==> src/rtl/vector_dot_acc.sv <==
// rtl/vector_dot_acc.sv - register-mapped signed fixed-point dot-product accelerator
module vector_dot_acc #(
    parameter int DATA_W   = 16,
    parameter int ACC_W    = 40,
    parameter int LEN_W    = 16,
    parameter bit SATURATE = 1'b1
) (
    input  logic        clk,
    input  logic        reset,
    input  logic [1:0]  address,
    input  logic [31:0] writedata,
    input  logic        write,
    input  logic        read,
    output logic [31:0] readdata,
    output logic        irq
);

    localparam int PROD_W = 2 * DATA_W;

    logic signed [DATA_W-1:0] op_a;
    logic signed [DATA_W-1:0] op_b;
    logic [LEN_W-1:0]         length;
    logic [LEN_W-1:0]         count;
    logic [LEN_W-1:0]         count_next;
    logic                     irq_en;
    logic                     done;
    logic                     ovf;
    logic                     busy;

    // stage 1: registered full-width product
    logic                     s1_valid;
    logic signed [PROD_W-1:0] s1_prod;
    logic signed [PROD_W-1:0] prod;
    logic signed [PROD_W-1:0] a_ext;
    logic signed [PROD_W-1:0] b_ext;

    // stage 2: accumulate with one guard bit for overflow detection
    logic signed [ACC_W-1:0]  acc;
    logic signed [ACC_W:0]    prod_ext;
    logic signed [ACC_W:0]    sum;
    logic                     sum_ovf;
    logic signed [ACC_W-1:0]  acc_next;

    logic                     wr_a;
    logic                     wr_len;
    logic                     wr_ctl;
    logic                     issue;
    logic                     flush;
    logic [31:0]              rd_mux;

    assign op_b   = writedata[DATA_W-1:0];
    assign wr_a   = write && (address == 2'd0);
    assign wr_len = write && (address == 2'd2);
    assign wr_ctl = write && (address == 2'd3);
    // a finished vector refuses new pairs until cleared or re-armed
    assign issue  = write && (address == 2'd1) && !done;
    // any re-arm wipes the in-flight product as well as the result state
    assign flush  = wr_len || (wr_ctl && writedata[0]);
    // the accumulate stage is the acc register itself, so only stage 1 holds work
    assign busy   = s1_valid;

    assign a_ext  = {{DATA_W{op_a[DATA_W-1]}}, op_a};
    assign b_ext  = {{DATA_W{op_b[DATA_W-1]}}, op_b};
    assign prod   = a_ext * b_ext;

    // sign-extend product, add, detect overflow and pick saturate or wrap result
    always_comb begin
        prod_ext   = {{(ACC_W + 1 - PROD_W){s1_prod[PROD_W-1]}}, s1_prod};
        sum        = {acc[ACC_W-1], acc} + prod_ext;
        sum_ovf    = sum[ACC_W] != sum[ACC_W-1];
        acc_next   = sum[ACC_W-1:0];
        count_next = count + {{(LEN_W-1){1'b0}}, 1'b1};
        if (SATURATE && sum_ovf) begin
            if (sum[ACC_W]) begin
                acc_next = {1'b1, {(ACC_W-1){1'b0}}};
            end else begin
                acc_next = {1'b0, {(ACC_W-1){1'b1}}};
            end
        end
    end

    // read data mux; the upper accumulator word is sign-extended
    always_comb begin
        rd_mux = 32'd0;
        case (address)
            2'd0:    rd_mux = acc[31:0];
            2'd1:    rd_mux = 32'(acc >>> 32);
            2'd2:    rd_mux = 32'(count);
            default: rd_mux = {28'd0, irq_en, ovf, busy, done};
        endcase
    end

    // configuration registers, pipeline, accumulator and status
    always_ff @(posedge clk) begin
        if (reset) begin
            op_a     <= '0;
            length   <= '0;
            irq_en   <= 1'b0;
            s1_valid <= 1'b0;
            s1_prod  <= '0;
            acc      <= '0;
            count    <= '0;
            done     <= 1'b0;
            ovf      <= 1'b0;
            irq      <= 1'b0;
            readdata <= 32'd0;
        end else begin
            if (wr_a) begin
                op_a <= writedata[DATA_W-1:0];
            end
            if (wr_len) begin
                length <= writedata[LEN_W-1:0];
            end
            if (wr_ctl) begin
                irq_en <= writedata[1];
            end
            s1_valid <= issue && !flush;
            if (issue) begin
                s1_prod <= prod;
            end
            if (flush) begin
                acc   <= '0;
                count <= '0;
                done  <= 1'b0;
                ovf   <= 1'b0;
            end else if (s1_valid) begin
                acc   <= acc_next;
                count <= count_next;
                if (sum_ovf) begin
                    ovf <= 1'b1;
                end
                if ((length != '0) && (count_next == length)) begin
                    done <= 1'b1;
                end
            end
            irq <= done && irq_en;
            if (read) begin
                readdata <= rd_mux;
            end
        end
    end

endmodule

==> config.mk <==
export PLATFORM = ihp-sg13g2
export DESIGN_NAME = vector_dot_acc
export DESIGN_NICKNAME = d
export VERILOG_FILES = /design/src/rtl/vector_dot_acc.sv
export SDC_FILE = /design/constraint.sdc
export NUM_CORES = 1
export LEC_CHECK = 0
export BUFFER_PORTS_ARGS = -buffer_cell sg13g2_buf_2
export CORE_MARGIN = 20
export CORE_UTILIZATION = 55
export DETAILED_ROUTE_END_ITERATION = 16
export PLACE_DENSITY = 0.72
export SKIP_CTS_REPAIR_TIMING = 1
export SLEW_MARGIN = 20
export SYNTH_ARGS = -nofsm -noshare
export SYNTH_HDL_FRONTEND = slang
export SYNTH_SLANG_ARGS = --single-unit
==> constraint.sdc <==
create_clock -name clk -period 5.5 [get_ports clk]
set_input_delay 0.275 -clock clk [delete_from_list [all_inputs] [get_ports clk]]
set_output_delay 0.275 -clock clk [all_outputs]
set_load 0.1 [all_outputs]
==> results of run 1 <==
Yosys cell counts (all sizes together) (4+ instances only):
master / n
nand3b: 14
inv: 99
nor2b: 52
and4: 17
or3: 16
and3: 19
mux4: 4
buf: 396
nand2b: 86
nor2: 346
xor2: 158
and2: 106
mux2: 36
nor4: 14
xnor2: 441
a22oi: 101
nand2: 586
nand3: 77
or2: 80
or4: 5
a21o: 66
nand4: 48
nor3: 81
dfrbpq: 157
a21oi: 274
a221oi: 37
o21ai: 351
cells by family after synthesis:
family	count (synthesis)
buffers and inverters	495
muxes	40
other	1
AOI/OAI and AO/OA	829
and+or+nand+nor	1547
DFF	157
xor gates and xnor gates	599
final cells by class:
type | instances | area [µm²]
clock buffers | 49 | 2223
clock inverters | 3 | 16.33
fillers | 4463 | 32180
inverters | 99 | 538.9
multi-input cells | 3015 | 30530
flip-flops and latches | 157 | 7691
tie cells | 157 | 1139
repair buffers | 321 | 2509
worst max-delay path by stage:
stage / to / depth (start not counted) / from / slack, ps
finish: s1_prod[30] / 32 / op_a[4] / 420
CTS: s1_prod[30] / 32 / op_a[2] / 350
detailed placement: s1_prod[30] / 33 / writedata[3] / 280
global placement: s1_prod[30] / 33 / writedata[2] / 390
global route: s1_prod[30] / 32 / op_a[4] / -30
floorplan: s1_prod[30] / 38 / writedata[3] / 1180
sequential cells by signal, indices dropped and copies added (netlist names):
register and flops:
acc 40, readdata 32, s1_prod 32, count 16, length 16, op_a 16
busy 1, done 1, irq 1, irq_en 1, ovf 1
routing by layer:
layer   share of wire  vias up  global-route usage
Metal1              -    12297                   -
Metal2           0.51    10231              0.2426
Metal3           0.46      516              0.1732
Metal4          0.036        4            0.001256
Metal5        0.00027        -                   0
power by group through the flow:
stage	sequential (mW)	combinational, mW	clock [mW]
after global placement	1.63	1.08	0
after CTS	1.62	1.11	1.78
final	1.62	1.13	1.77
after global routing	1.63	1.25	1.83
after detailed placement	1.63	1.10	0
after floorplan	1.65	0.926	0
worst max-delay path: cells and delay by family (launching register included):
kind,cells,cell delay [ps]
compound gates,20,2590
xor+xnor,4,660
buf+inv,2,360
flops,1,290
mux,1,190
simple gates,5,860
layout by cell type (no fill, tap or decap):
master	netlist	routed
or3_1	16	16
nand2_1	578	578
inv_1	99	102
xnor2_1	441	441
nor4_1	10	10
a21oi_1	267	267
dfrbpq_1	157	157
or4_1	5	5
buf_2	53	72
nand3_1	77	77
nand2_2	8	8
buf_16	6	49
buf_8	32	3
a21o_1	64	64
and2_1	106	106
nor3_1	81	80
a21oi_2	7	7
tiehi	1	157
nand4_1	48	48
o21ai_1	351	351
or2_1	80	80
nor2b_1	52	52
and3_1	19	19
a21o_2	2	2
mux2_1	36	36
a221oi_1	37	37
nor3_2	0	1
nor4_2	4	4
nand3b_1	14	14
nor2_2	2	2
nand2b_1	86	86
mux4_1	4	4
and4_1	17	17
a22oi_1	101	101
xor2_1	158	158
nor2_1	344	344
buf_1	268	246
==> impl_results.md, run 1 <==
* Initial Utilization at 0.5564
* R2r worst-path depth at 32
* Power Internal at 3.321 mW
* Simple logic cell fraction of the synthesized area at 0.3002
* Non-filler cells, final at 3,801
* RR Startpoint: op_a[4]
* Hold Path Class: input pin to flip-flop
* Initial DRT Pass Iterations at 5
* DR WL Metal3 at 37.40 mm
* Placed insts at 3,732
* Total core area at 76,820 µm²
* IO Pins at 71
* Placed instance area at 42,240 µm²
* Clock slew at reported path FFs at 20 ps
* Yosys top cell by area: dfrbpq_1
* Min Tclk post-route at 5084 ps
* CP Max Fanout at 7
* RSZ-0062 raised after global routing: yes
* Die Y at 318.8 µm
* Rows at 73
* Vias/cell at 6.064
* Mapped Avg Cell Area at 11.65 µm²
* DRT antenna net count at 0
* Initial DRC Count at 1,237
* Largest net degree at the start of global routing at 17
* Hold Path Stages at 2
* Sw Ratio at 0.2644
* Max Cap Viol at 0
* # Taps at 0
* Synth unique cells at 37
* Final GP Congestion at 0.4829
* TritonCTS Buffers at 49
* Slowest cell on crit path: dfrbpq_1
* Slew HR at 0.8414
* Share of layout cells above drive strength 1 at 0.03894
* Gr ovfl total at 0
* Mapped Area at 42,750 µm²
* Final hold slack at 190.7 ps
* P&R area growth vs syn at 4.440%
* Most used DFF post-synth: dfrbpq_1
* Clock power share at 0.391
* Die Footprint at 101,600 µm²
* Crit share post-route at 0.9243
* F_max at 0.1967 GHz
* Hold Path Sink: readdata[6]
* Antenna cells at 0
* Final Power at 4.518 mW
* Clk sink count at 157
* CTS root buffer: buf_16
* Routed wire per std cell at 21.58 µm
* Final-report hold violation count at 0
* CTS tree: done
* Fin area at 44,650 µm²
* H-tree Lvls at 5
* First-pass GRT wire length at 130.8 mm
* Leakage at 2202 nW
* Fin Setup TNS at 0 ps
* Wl on Metal2 at 41.68 mm
* Pre-CTS setup slack at 281.8 ps
* Clock buffer depth at 3
* Synth top area cells: dfrbpq_1, xnor2_1, nand2_1
* Critical path launch point type: flip-flop
* Dpl hpwl at 67.14 mm
* Worst path max stage delay at 290 ps
* Sw power at 1.194 mW
* Initial antenna violation count at 0
* Max IR drop VDD at 0.008949 V
* Crit end category: flip-flop
* Fin worst setup slack at 416.3 ps
* GRT Util Overall at 0.1026
* Compound-Gate Fraction of Synth Area at 0.1914
* Via Count at 23,048
* Register area share after synthesis at 0.1799
* Pwr Density at 101.2 nW/µm²
* DRC viols at 0
* Final core utilization at 0.5812
* Yosys reg bits at 157
* Crit path DAT at 5250 ps
* Final wirelength at 82.04 mm
* Metal4 Routed Length at 2.928 mm
* Reg2reg end: s1_prod[30]
* Flop pwr share at 0.359
* Port bufs at 54
* Largest family of logic cells by synthesized area: simple AND/OR/NAND/NOR gates
* Post-synth top area share at 0.1799
* Max Transition Viols Final at 0
* Clock Latency Late Sink at 290 ps
* Synth warnings at 1
* Die Width at 318.8 µm
* Failing checks: fanout limit
* Crit path required time at 5660 ps
* Status: finished with violations
* Reg2reg setup slack at 420 ps
* Combinational Power Share at 0.250
* Skew final at 7.663 ps
* Setup-failing EPs final at 0
* # nets final at 3,838
* Max-fanout violation count at 1
* Setup CP Type: flip-flop to flip-flop
* Top cell by count, worst path: o21ai_1
* Mapped Cells at 3,668
* Vias in the first global route at 21,996
* Mux cell area share after synthesis at 0.01885
* Hold path start: reset
* XOR/XNOR Fraction of Synth Area at 0.2034
* Pin slew with the least headroom to its limit at 397.7 ps
(Power assumes the default switching activity.)
==> run 2, diff against run 1 <==
Settings changed: ABC_AREA from default to 1.
==> run 2 against run 1 <==
Cell area is 12% lower. The flow still finishes with violations (fanout limit). First-iteration DRC count is 27% lower. Critical path type unchanged. Routed wire length is 16% lower. Sequential power hardly changed. Largest power group is now combinational logic. Setup slack better by 790 ps. Clock-buffer cell count stayed put. Worst hold slack worse by 110 ps. Maximum frequency is 19% higher.
==> impl_results.md, run 2 <==
* Clock slew at reported path FFs at 30 ps
* Pin slew with the least headroom to its limit at 469.7 ps
* TritonCTS Buffers at 49
* Most flop-heavy register: acc
* Post-synth top area share at 0.2083
* Total core area at 65,520 µm²
* Fin Setup TNS at 0 ps
* Placed insts at 3,407
* Most common cell after layout, fill and taps aside: nand2_1
* Setup CP Type: flip-flop to flip-flop
* Mapped Cells at 3,230
* Final GP Congestion at 0.4837
* Buf+Inv Stages, Crit Path at 4
* Worst path max stage delay at 310 ps
* Max-fanout violation count at 1
* Final wirelength at 68.86 mm
* Slew HR at 0.8127
* Port bufs at 54
* Hold Path Class: input pin to flip-flop
* H-tree Lvls at 5
* Rows at 67
* Status: finished with violations
* Vias/cell at 5.677
* Slowest cell on crit path: nand4_1
* Initial DRT Pass Iterations at 7
* Clk sink count at 157
* Initial antenna violation count at 0
* Non-filler cells, final at 3,459
* Routed wire per std cell at 19.91 µm
* Via Count at 19,638
* Largest regs: acc (40), readdata (32), s1_prod (32)
* GRT Util Overall at 0.1007
* Mapped Avg Cell Area at 11.43 µm²
* Register area share after synthesis at 0.2083
* Leakage at 1811 nW
* CP Max Fanout at 8
* Most used DFF post-synth: dfrbpq_1
* Most frequent cell after synthesis: nand2_1
* Critical path launch point type: flip-flop
* F_max at 0.2332 GHz
* Yosys top cell by area: dfrbpq_1
* Clock buffer depth at 3
* Final-report hold violation count at 0
* FF/Latch Area at 7691 µm²
* CP Launch Point: acc[1]
* P&R area growth vs syn at 5.848%
* Commonest cells after routing, fill and taps aside: nand2_1, inv_1, xnor2_1, a21oi_1, o21ai_1
* Initial DRC Count at 903
* Vias in the first global route at 19,280
* Gr ovfl total at 0
* Pwr Density at 127.3 nW/µm²
* DRC viols at 0
* Die Footprint at 89,460 µm²
* Share of layout cells above drive strength 1 at 0.06447
* Mapped Area at 36,920 µm²
* DRT antenna net count at 0
* Initial Utilization at 0.5635
* Min Tclk post-route at 4289 ps
* Crit share post-route at 0.7798
* Clock Latency Late Sink at 380 ps
* Final Power at 4.977 mW
* Yosys reg bits at 157
* IO Pins at 71
* Crit path required time at 5750 ps
* Synth top area cells: dfrbpq_1, xnor2_1, nand2_1
* Wl on Metal2 at 35.68 mm
* Setup-failing EPs final at 0
* Metal4 Routed Length at 2.974 mm
* # Taps at 0
* Fillcell total at 3,781
* Commonest cells in the netlist: nand2_1, inv_1, xnor2_1
* Dpl hpwl at 57.88 mm
* RSZ-0062 raised after global routing: no
* Area of the multi-input gates at 25,240 µm²
* Skew final at 15.55 ps
* Crit path max-delay family: simple AND/OR/NAND/NOR gates
* Largest net degree at the start of global routing at 17
* Synth unique cells at 35
* Die Y at 299.1 µm
* Max Transition Viols Final at 0
* DR WL Metal3 at 30.15 mm
* Failing checks: fanout limit
* Crit path DAT at 4540 ps
* Antenna cells at 0
* Max Cap Viol at 0
* CTS root buffer: buf_8
* Max IR drop VDD at 0.007726 V
* First-pass GRT wire length at 112.7 mm
* Die Width at 299.1 µm
* CTS tree: done
* Synth warnings at 1
* Crit end category: flip-flop
* Largest register FFs at 40
* # nets final at 3,496
* Hold path start: reset
* RR Startpoint: acc[1]
* Top cell by count, worst path: nand3_1
==> run 2: report_power, final <==
part / internal [mW] / switching (mW) / total (mW)
clock: 0.864 / 0.396 / 1.26
combinational: 0.869 / 1.20 / 2.07
sequential: 1.61 / 0.0341 / 1.65
==> run 2: layer usage <==
| metal | track usage | part of all wire | vias to the layer above |
|---|---|---|---|
| Metal1 | - | - | 10594 |
| Metal2 | 0.2472 | 0.52 | 8546 |
| Metal3 | 0.1625 | 0.44 | 494 |
| Metal4 | 0.001969 | 0.043 | 4 |
| Metal5 | 0 | 0.00077 | - |
==> run 2: cell families (layout without fill, tap and decap cells) <==
family / Yosys count / after routing / share of synthesized area
buffers and inverters: 531 / 604 / 0.1078
other: 1 / 157 / 0.0001966
AOI/OAI and AO/OA: 656 / 656 / 0.1715
xor gates and xnor gates: 559 / 559 / 0.2198
and+or+nand+nor: 1326 / 1326 / 0.2924
DFF: 157 / 157 / 0.2083
==> run 2: final cells by class <==
type,count,area share
tie cells,157,0.02916
repair buffers,201,0.03988
flip-flops and latches,157,0.1968
inverters,351,0.04935
multi-input cells,2541,0.6459
clock inverters,3,0.0004178
clock buffers,49,0.03849
==> run 2: per-stage QoR <==
step                      hold slack [ps]  utilization  area [µm²]  worst slack, ps
after detailed placement            282.0       0.5732       37560             1234
after CTS                           56.90       0.5964       39080             1221
final                               82.25       0.5964       39080             1211
after global placement              274.7       0.5732       37560             1344
after floorplan                     261.9            -       38050             2059
after global routing                70.05       0.5964       39080            698.8
==> run 2: worst paths after layout <==
kind / endpoint / slack [ps] / depth (start not counted)
worst max-delay path: acc[10] / 1210 / 39
worst min register to register: ovf / 290 / 2
worst min-delay path: busy / 80 / 2
worst max register to register: acc[10] / 1210 / 39
==> run 3, diff against run 2 <==
Settings changed: PLACE_DENSITY 0.72 to 0.75.
Clock period 5.5 ns to 3.7 ns, I/O delays scaled along.
==> run 3 against run 2 <==
The flow finishes with violations (fanout limit, setup timing). Largest power group unchanged. Cell count is 8.8% higher. Largest cell class unchanged. Cell area is 8.3% higher. Setup slack worse by 1400 ps.
==> impl_results.md, run 3 (synthesis gave the netlist of run 2 again) <==
* Status: finished with violations
* Failing checks: fanout limit, setup timing
* Crit path DAT at 4130 ps
* Clock power share at 0.246
* Flop pwr share at 0.318
* Setup CP Type: flip-flop to flip-flop
* Final-report hold violation count at 0
* Area of the multi-input gates at 25,600 µm²
* Final GP Congestion at 0.4921
* Die Footprint at 89,460 µm²
* Die Width at 299.1 µm
* Max-fanout violation count at 1
* Buf+Inv Stages, Crit Path at 4
* Clock slew at reported path FFs at 30 ps
* Gr ovfl total at 0
* Setup-failing EPs final at 6
* Routed wire per std cell at 19.53 µm
* Metal4 Routed Length at 3.313 mm
* TritonCTS Buffers at 49
* Worst path max stage delay at 220 ps
* Die Y at 299.1 µm
* Clock Latency Late Sink at 370 ps
* Total core area at 65,520 µm²
* Final wirelength at 73.50 mm
* Slew HR at 0.7544
* Largest net degree at the start of global routing at 17
* H-tree Lvls at 5
* CP Max Fanout at 8
* Top cell by count, worst path: nand2_2
* Skew final at 9.040 ps
* F_max at 0.2571 GHz
* Critical path launch point type: flip-flop
* Sw power at 2.528 mW
* Fin Setup TNS at -666.7 ps
* Max Transition Viols Final at 0
* Commonest cells after routing, fill and taps aside: nand2_1, buf_1, inv_1, xnor2_1, a21oi_1
* Initial DRT Pass Iterations at 5
* Clock buffer depth at 3
* Initial DRC Count at 1,158
* CTS root buffer: buf_8
* Most flop-heavy register: acc
* Largest register FFs at 40
* Antenna cells at 0
* # Taps at 0
* FF/Latch Area at 7704 µm²
* RSZ-0062 raised after global routing: yes
* Via Count at 21,002
* GRT Util Overall at 0.1042
* Fin worst setup slack at -189.9 ps
* Final core utilization at 0.6461
* Slowest cell on crit path: dfrbpq_2
* Clk sink count at 157
* Hold Path Class: input pin to flip-flop
* # nets final at 3,801
* Crit path required time at 3940 ps
* Leakage at 1670 nW
* Port bufs at 54
* Fillcell total at 3,567
* Dpl hpwl at 60.40 mm
* DRC viols at 0
* IO Pins at 71
* Largest regs: acc (40), readdata (32), s1_prod (32)
* Initial antenna violation count at 0
* Vias/cell at 5.580
* Pwr Density at 182.0 nW/µm²
* P&R area growth vs syn at 14.66%
* Most common cell after layout, fill and taps aside: nand2_1
* Crit path max-delay family: XOR/XNOR gates
* Crit end category: flip-flop
* Max IR drop VDD at 0.006377 V
* Wl on Metal2 at 39.41 mm
* Rows at 67
* CTS tree: done
* Pin slew with the least headroom to its limit at 615.7 ps
* Max Cap Viol at 0
* DR WL Metal3 at 30.72 mm
* Min Tclk post-route at 3890 ps
* Power Internal at 5.175 mW
* Initial Utilization at 0.5635
* Combinational Power Share at 0.437
* Crit share post-route at 1.051
* Vias in the first global route at 19,878
* Sw Ratio at 0.3281
* Share of layout cells above drive strength 1 at 0.09989
* First-pass GRT wire length at 116.7 mm
* DRT antenna net count at 0
==> run 3: cell count changes in the layout (fill, tap and decap cells not counted), sizes merged <==
cell,before,now
buf,250,554
dlygate4sd3,0,1
==> run 3: metal layers <==
metal	GRT usage	vias to the layer above	part of all wire
Metal3	0.1628	630	0.42
Metal1	-	11217	-
Metal5	0	-	0.00078
Metal2	0.2622	9148	0.54
Metal4	0.002113	7	0.045
==> run 3: per-stage QoR <==
stage                     setup WS [ps]  total power, mW  hold slack (ps)  instances  cell area, µm²
after global placement           -55.25            5.632            282.0       3651           39710
after CTS                        -266.1            7.632           -47.39       3703           41230
after floorplan                   317.3            5.116            261.9       3386           38050
after global routing             -520.9            8.170            56.89       3764           42340
after detailed placement         -242.1            5.744            282.0       3651           39710
final                            -189.9            7.706            64.13       3764           42340
==> run 3: path summary, 6_finish.rpt <==
path           start           end  slack [ps]  cells after the start
max          op_a[1]   s1_prod[28]        -190                     36
min             read  readdata[15]          60                      3
max reg2reg  op_a[1]   s1_prod[28]        -190                     36
min reg2reg      ovf           ovf         300                      2
==> run 3: layout make-up <==
cell class              count  area share
tie cells                 157     0.02691
flip-flops and latches    157      0.1820
multi-input cells        2541      0.6046
clock buffers              49     0.03553
clock inverters             3   0.0003857
repair buffers            506      0.1050
inverters                 351     0.04564
==> run 3: tightest hold or removal path, cell delays in order <==
cell	delay, ps
buf_2	80
o21ai_1	100
a21oi_1	30
==> run 3: power groups by stage <==
stage	sequential, mW	clock, mW	combinational, mW
floorplan	2.50	0	2.62
global placement	2.46	0	3.17
detailed placement	2.47	0	3.28
CTS	2.45	1.90	3.29
global route	2.46	1.98	3.74
finish	2.45	1.89	3.36
